<file path="src/rtl/morse_keyer.sv">
// Morse keyer: plays a packed dot/dash/gap bitstream as a timed on/off key signal.
// Token coding read LSB-first: 0 = dot, 10 = dash, 11 = gap token.
module morse_keyer #(
  parameter int unsigned OUT_MAX_BITS = 256,
  parameter int unsigned UNIT_CYCLES  = 1000
) (
  input  logic                    clk,
  input  logic                    rst_n,
  input  logic                    start,
  input  logic                    abort,
  input  logic [OUT_MAX_BITS-1:0] bitstream,
  input  logic [8:0]              bitlen,
  output logic                    busy,
  output logic                    done,
  output logic                    key_out,
  output logic [8:0]              token_count
);

  localparam int unsigned CntW = $clog2(3 * UNIT_CYCLES);
  localparam int unsigned PtrW = ($clog2(OUT_MAX_BITS + 2) > 10) ? $clog2(OUT_MAX_BITS + 2) : 10;

  localparam logic [CntW-1:0] OneUnit   = CntW'(UNIT_CYCLES - 1);
  localparam logic [CntW-1:0] TwoUnit   = CntW'(2 * UNIT_CYCLES - 1);
  localparam logic [CntW-1:0] ThreeUnit = CntW'(3 * UNIT_CYCLES - 1);
  localparam logic [PtrW-1:0] MaxLen    = PtrW'(OUT_MAX_BITS);

  typedef enum logic [2:0] {StIdle, StParse, StOn, StOff, StDone} state_e;

  state_e                  state_q;
  logic [OUT_MAX_BITS-1:0] bits_q;
  logic [PtrW-1:0]         len_q;
  logic [PtrW-1:0]         ptr_q;
  logic [CntW-1:0]         cnt_q;

  logic [1:0]      pair;
  logic [PtrW-1:0] ptr_p1;
  logic [PtrW-1:0] bitlen_ext;
  logic            has_next;

  // The two stream bits at the read pointer; the second is only trusted when has_next.
  assign pair       = 2'(bits_q >> ptr_q);
  assign ptr_p1     = ptr_q + PtrW'(1);
  assign has_next   = ptr_p1 < len_q;
  assign bitlen_ext = PtrW'(bitlen);

  always_ff @(posedge clk or negedge rst_n) begin
    if (!rst_n) begin
      state_q     <= StIdle;
      bits_q      <= '0;
      len_q       <= '0;
      ptr_q       <= '0;
      cnt_q       <= '0;
      busy        <= 1'b0;
      done        <= 1'b0;
      key_out     <= 1'b0;
      token_count <= '0;
    end else if (abort && (state_q != StIdle)) begin
      state_q <= StIdle;
      busy    <= 1'b0;
      done    <= 1'b0;
      key_out <= 1'b0;
    end else begin
      done <= 1'b0;
      case (state_q)
        StIdle: begin
          key_out <= 1'b0;
          if (start) begin
            bits_q      <= bitstream;
            len_q       <= (bitlen_ext > MaxLen) ? MaxLen : bitlen_ext;
            ptr_q       <= '0;
            token_count <= '0;
            busy        <= 1'b1;
            state_q     <= StParse;
          end
        end
        StParse: begin
          if (ptr_q >= len_q) begin
            busy    <= 1'b0;
            done    <= 1'b1;
            state_q <= StDone;
          end else if (!pair[0]) begin
            ptr_q       <= ptr_q + PtrW'(1);
            token_count <= token_count + 9'd1;
            cnt_q       <= OneUnit;
            key_out     <= 1'b1;
            state_q     <= StOn;
          end else if (!has_next) begin
            // A lone trailing 1 is an incomplete token and is dropped.
            busy    <= 1'b0;
            done    <= 1'b1;
            state_q <= StDone;
          end else if (!pair[1]) begin
            ptr_q       <= ptr_q + PtrW'(2);
            token_count <= token_count + 9'd1;
            cnt_q       <= ThreeUnit;
            key_out     <= 1'b1;
            state_q     <= StOn;
          end else begin
            ptr_q       <= ptr_q + PtrW'(2);
            token_count <= token_count + 9'd1;
            cnt_q       <= TwoUnit;
            state_q     <= StOff;
          end
        end
        StOn: begin
          if (cnt_q == '0) begin
            // Every keyed element is followed by exactly one silent unit.
            key_out <= 1'b0;
            cnt_q   <= OneUnit;
            state_q <= StOff;
          end else begin
            cnt_q <= cnt_q - CntW'(1);
          end
        end
        StOff: begin
          if (cnt_q == '0) begin
            state_q <= StParse;
          end else begin
            cnt_q <= cnt_q - CntW'(1);
          end
        end
        StDone: begin
          key_out <= 1'b0;
          state_q <= StIdle;
        end
        default: begin
          key_out <= 1'b0;
          busy    <= 1'b0;
          state_q <= StIdle;
        end
      endcase
    end
  end

endmodule

</file>
<file path="config.mk">
export PLATFORM = ihp-sg13g2
export DESIGN_NAME = morse_keyer
export DESIGN_NICKNAME = d
export VERILOG_FILES = /design/src/rtl/morse_keyer.sv
export SDC_FILE = /design/constraint.sdc
export NUM_CORES = 1
export LEC_CHECK = 0
export BUFFER_PORTS_ARGS = -buffer_cell sg13g2_buf_4
export CAP_MARGIN = 10
export CORE_MARGIN = 24
export CORE_UTILIZATION = 58
export CTS_CLUSTER_DIAMETER = 30
export DETAILED_ROUTE_END_ITERATION = 7
export GPL_TIMING_DRIVEN = 0
export MAX_ROUTING_LAYER = Metal4
export PLACE_DENSITY_LB_ADDON = 0.25
export SLEW_MARGIN = 20
export SYNTH_ARGS = -nofsm -noshare
export SYNTH_HDL_FRONTEND = slang
export SYNTH_SLANG_ARGS = --single-unit
export TNS_END_PERCENT = 100
</file>
<file path="constraint.sdc">
create_clock -name clk -period 2.27 [get_ports clk]
set_input_delay 0 -clock clk [delete_from_list [all_inputs] [get_ports clk]]
set_output_delay 0 -clock clk [all_outputs]
set_load 0.02 [all_outputs]
</file>
==> run_results.csv <==
group,metric,value,unit
drt,drt.antenna.violating_nets,0,
global_route,grtUsagemetal2,0.504,
timing,report.final.hold_viol_count,0,
global_route,antenna_found_initial,0,
layout,diodes,0,
yosys,ys_seq_area_frac,0.466,
outcome,failed_checks,"design-rule violations, max-fanout violations, negative setup slack",
yosys,mux_cell_area_share_after_synthesis,0.282,
outcome,status,"complete, but fails checks",
clock_network,cts-buffers-inserted,94,
global_route,grt.total_usage,0.285,
floorplanning,dieWidth,282,um
place,detailedPlacementHpwl,74400,um
clock_network,clk_latency,0.45,ns
floorplanning,tap_cells,0,
global_route,grt_use_metal4,0.0659,
yosys,synth_warnings,1,
floorplanning,die_span_y,282,um
clock_network,tritoncts,"done",
timing,drv_fanout,1,
timing,maxClockFrequency,296,MHz
clock_network,ctsLongestPathBuffers,3,
drt,post_detailed_route_via_to_cell_ratio,8.83,
worst_setup_path,critical_path.startpoint_type,"flop",
worst_setup_path,maximum_fanout_along_the_worst_path,8,
timing,fin_setup_tns,-32.76,ns
floorplanning,core_area,53900,um2
layout,fillerInstances,893,
global_route,grt_first_pass_wirelength,181000,um
timing,max_slew.worst_pin.slew,0.542,ns
place,placedCellCount,1935,
layout,finalNetCount,2680,
yosys,synth-seq-cells,302,
floorplanning,design.portCount,281,
layout,final-instance-count-excl-fill,2462,
layout,layout.core_utilization,0.910,
yosys,simple_logic_cell_fraction_of_the_synthesized_area,0.0967,
timing,post-route-min-period,3.37,ns
yosys,synth_cells,1500,
timing,grt_setup_unrepaired,"yes",
yosys,synth.net_count,1769,
drt,vias,21800,
drt,routedLengthmetal2,59000,um
timing,slew_headroom,0.784,
layout,area_growth,54.6,%
worst_hold_path,class_of_the_worst_hold_path,"input port to flop",
power_and_ir_drop,leakage,1040,nW
global_route,grt_pass1_vias,18900,
layout,ratio_of_cells_with_drive_above_1_in_the_final_layout,0.259,
power_and_ir_drop,peakVddDrop,19.4,mV
timing,drv_slew,0,
timing,min_period_over_period,1.49,
clock_network,htree_levels,4,
clock_network,root_buffer,"sg13g2_buf_8",
worst_setup_path,critPathKind,"flop to flop",
yosys,synth_flop_cell,"sg13g2_dfrbpq_1",
global_route,global_route.usage.metal3,0.286,
drt,finalWirelength,149000,um
global_route,grt_max_degree,17,
timing,postLayoutSetupSlackWorst,-1.10,ns
clock_network,cts.sinks,302,
drt,remaining_drc_errors,935,
yosys,synth_compound_area_frac,0.0879,
yosys,synth_comb_area_leader,"multiplexers",
floorplanning,fp.dieArea,79400,um2
drt,detailroute.wirelength.metal4,33000,um
yosys,synth-xor-area-share,0.00137,
yosys,netlist-cell-type-count,37,
yosys,post_synth_instance_area,31700,um2
clock_network,clk_pin_slew,0.02,ns
worst_setup_path,cp_data_required_time,2.55,ns
timing,finalSetupViolations,36,
drt,drt-initial-drc-count,4371,
place,place.port_buffers,279,
worst_setup_path,timing.critical_path.to_type,"flop",
drt,dr.pass1.iters,8,
global_route,grt-busiest-layer,"Metal2",
drt,metal3RoutedLength,56500,um
place,gp_congestion,0.714,
power_and_ir_drop,power.density_cell_area,755,nW/um2
worst_setup_path,worst_ep_arrival_time,3.65,ns
global_route,global_route.overflow_total,0,
drt,routed_wire_length_per_instance,60.3,um
timing,clock-skew-final,0.0370,ns
power_and_ir_drop,tot_pwr,0.0370,W
flow_run,drv_cap,0,
floorplanning,rows,61,
yosys,syn-mean-instance-area,21.1,um2
floorplanning,initial_core_util,0.588,
-- synth_stat cells (all sizes together) (16+ instances only) --
cell,number,area share
a21oi,53,0.016
mux2,360,0.21
nor2b,24,0.0069
mux4,63,0.076
a21o,32,0.013
nand2b,49,0.014
dfrbpq,302,0.47
inv,27,0.0052
nand2,60,0.014
buf,152,0.061
a221oi,47,0.022
nor3,20,0.0062
and2,16,0.0046
a22oi,35,0.012
nor2,71,0.017
o21ai,90,0.026
nand3,34,0.0097
-- worst max-delay path, cell delays in order (launching register included) --
cell	delay, ns
sg13g2_dfrbpq_2	0.26
sg13g2_buf_16	0.12
sg13g2_buf_8	0.07
sg13g2_buf_16	0.06
sg13g2_buf_16	0.07
sg13g2_buf_16	0.07
sg13g2_buf_16	0.07
sg13g2_buf_16	0.07
sg13g2_buf_16	0.07
sg13g2_mux4_1	0.29
sg13g2_a221oi_1	0.48
sg13g2_a221oi_1	0.31
sg13g2_and4_2	0.20
sg13g2_or2_1	0.16
sg13g2_buf_8	0.10
sg13g2_a22oi_1	0.15
sg13g2_buf_8	0.13
sg13g2_buf_8	0.07
sg13g2_buf_16	0.07
sg13g2_o21ai_1	0.07
sg13g2_a21o_2	0.22
-- area by class of cell --
class,instances,area [um2],share of cell area
multi-input combinational,1019,14900,0.304
clock inverter,35,241,0.00492
timing repair buffer,818,11900,0.243
sequential,302,14800,0.302
clock buffer,112,4820,0.0983
buffer,149,2170,0.0442
inverter,27,165,0.00337
-- placed cells by master, fill, tap and decap left out, types with 5 or more instances in the layout --
master and n:
sg13g2_nand2b_1 47, sg13g2_a21oi_2 9, sg13g2_nand3b_1 7, sg13g2_inv_4 8
sg13g2_buf_1 242, sg13g2_nand3_1 34, sg13g2_buf_16 140, sg13g2_mux2_1 356
sg13g2_buf_2 59, sg13g2_and2_1 16, sg13g2_nor3_2 5, sg13g2_and3_1 6
sg13g2_inv_2 14, sg13g2_nor3_1 15, sg13g2_nand2_1 56, sg13g2_nor2_1 56
sg13g2_a221oi_1 47, sg13g2_inv_1 40, sg13g2_buf_8 57, sg13g2_nor2b_1 23
sg13g2_a21o_1 31, sg13g2_a21oi_1 44, sg13g2_nor2_2 15, sg13g2_dfrbpq_1 301
sg13g2_or2_1 11, sg13g2_a22oi_1 35, sg13g2_buf_4 312, sg13g2_mux4_1 63
sg13g2_nand4_1 14, sg13g2_dlygate4sd3_1 269, sg13g2_o21ai_1 90, sg13g2_nor4_1 7
-- flip-flops by register name, summed over array words and instances, names as in the netlist --
register	cells
bits_q	256
busy	1
cnt_q	12
done	1
key_out	1
len_q	9
ptr_q	10
state_q	3
token_count	9
-- logic make-up after synthesis --
family | Yosys count
AND/OR/NAND/NOR | 336
AO/OA/AOI/OAI | 257
XOR/XNOR | 3
buffers and inverters | 179
flip-flops | 302
multiplexers | 423
-- metrics by stage --
step	hold slack [ns]	setup slack [ns]	area, um2
CTS	0.123	-0.275	48600
global placement	0.178	-0.257	35800
finish	0.144	-1.10	49000
detailed placement	0.180	-2.71	36900
floorplan	0.0956	0.245	31700
global route	0.134	-0.967	49000
-- metal layers --
metal	share of wire	vias up
Metal1	-	7712
Metal2	0.40	10300
Metal3	0.38	3748
Metal4	0.22	0
Metal5	0	-
-- timing repair --
item                                    4_1_cts  5_1_grt
hold buffers                                269        0
pin swaps                                    43       38
setup buffers                                87       34
gates resized for setup                     184       46
endpoints found under the hold margin       269        0
endpoints found under the setup margin       36       36
-- path summary, 6_finish.rpt --
kind	startpoint	endpoint	slack, ns	depth (start not counted)
max	ptr_q[1]	ptr_q[1]	-1.10	20
min	bitstream[170]	bits_q[170]	0.14	3
max reg2reg	ptr_q[1]	ptr_q[1]	-1.10	20
min reg2reg	bits_q[101]	bits_q[101]	0.32	1
max in group asynchronous	rst_n	bits_q[117]	0.98	6
min in group asynchronous	rst_n	ptr_q[0]	0.24	3
-- power by group --
group / internal, W / switching, W
logic: 0.00752 / 0.00715
clock network: 0.00683 / 0.00287
registers: 0.0106 / 0.00199
No activity file was read; power rests on OpenSTA's default activity.
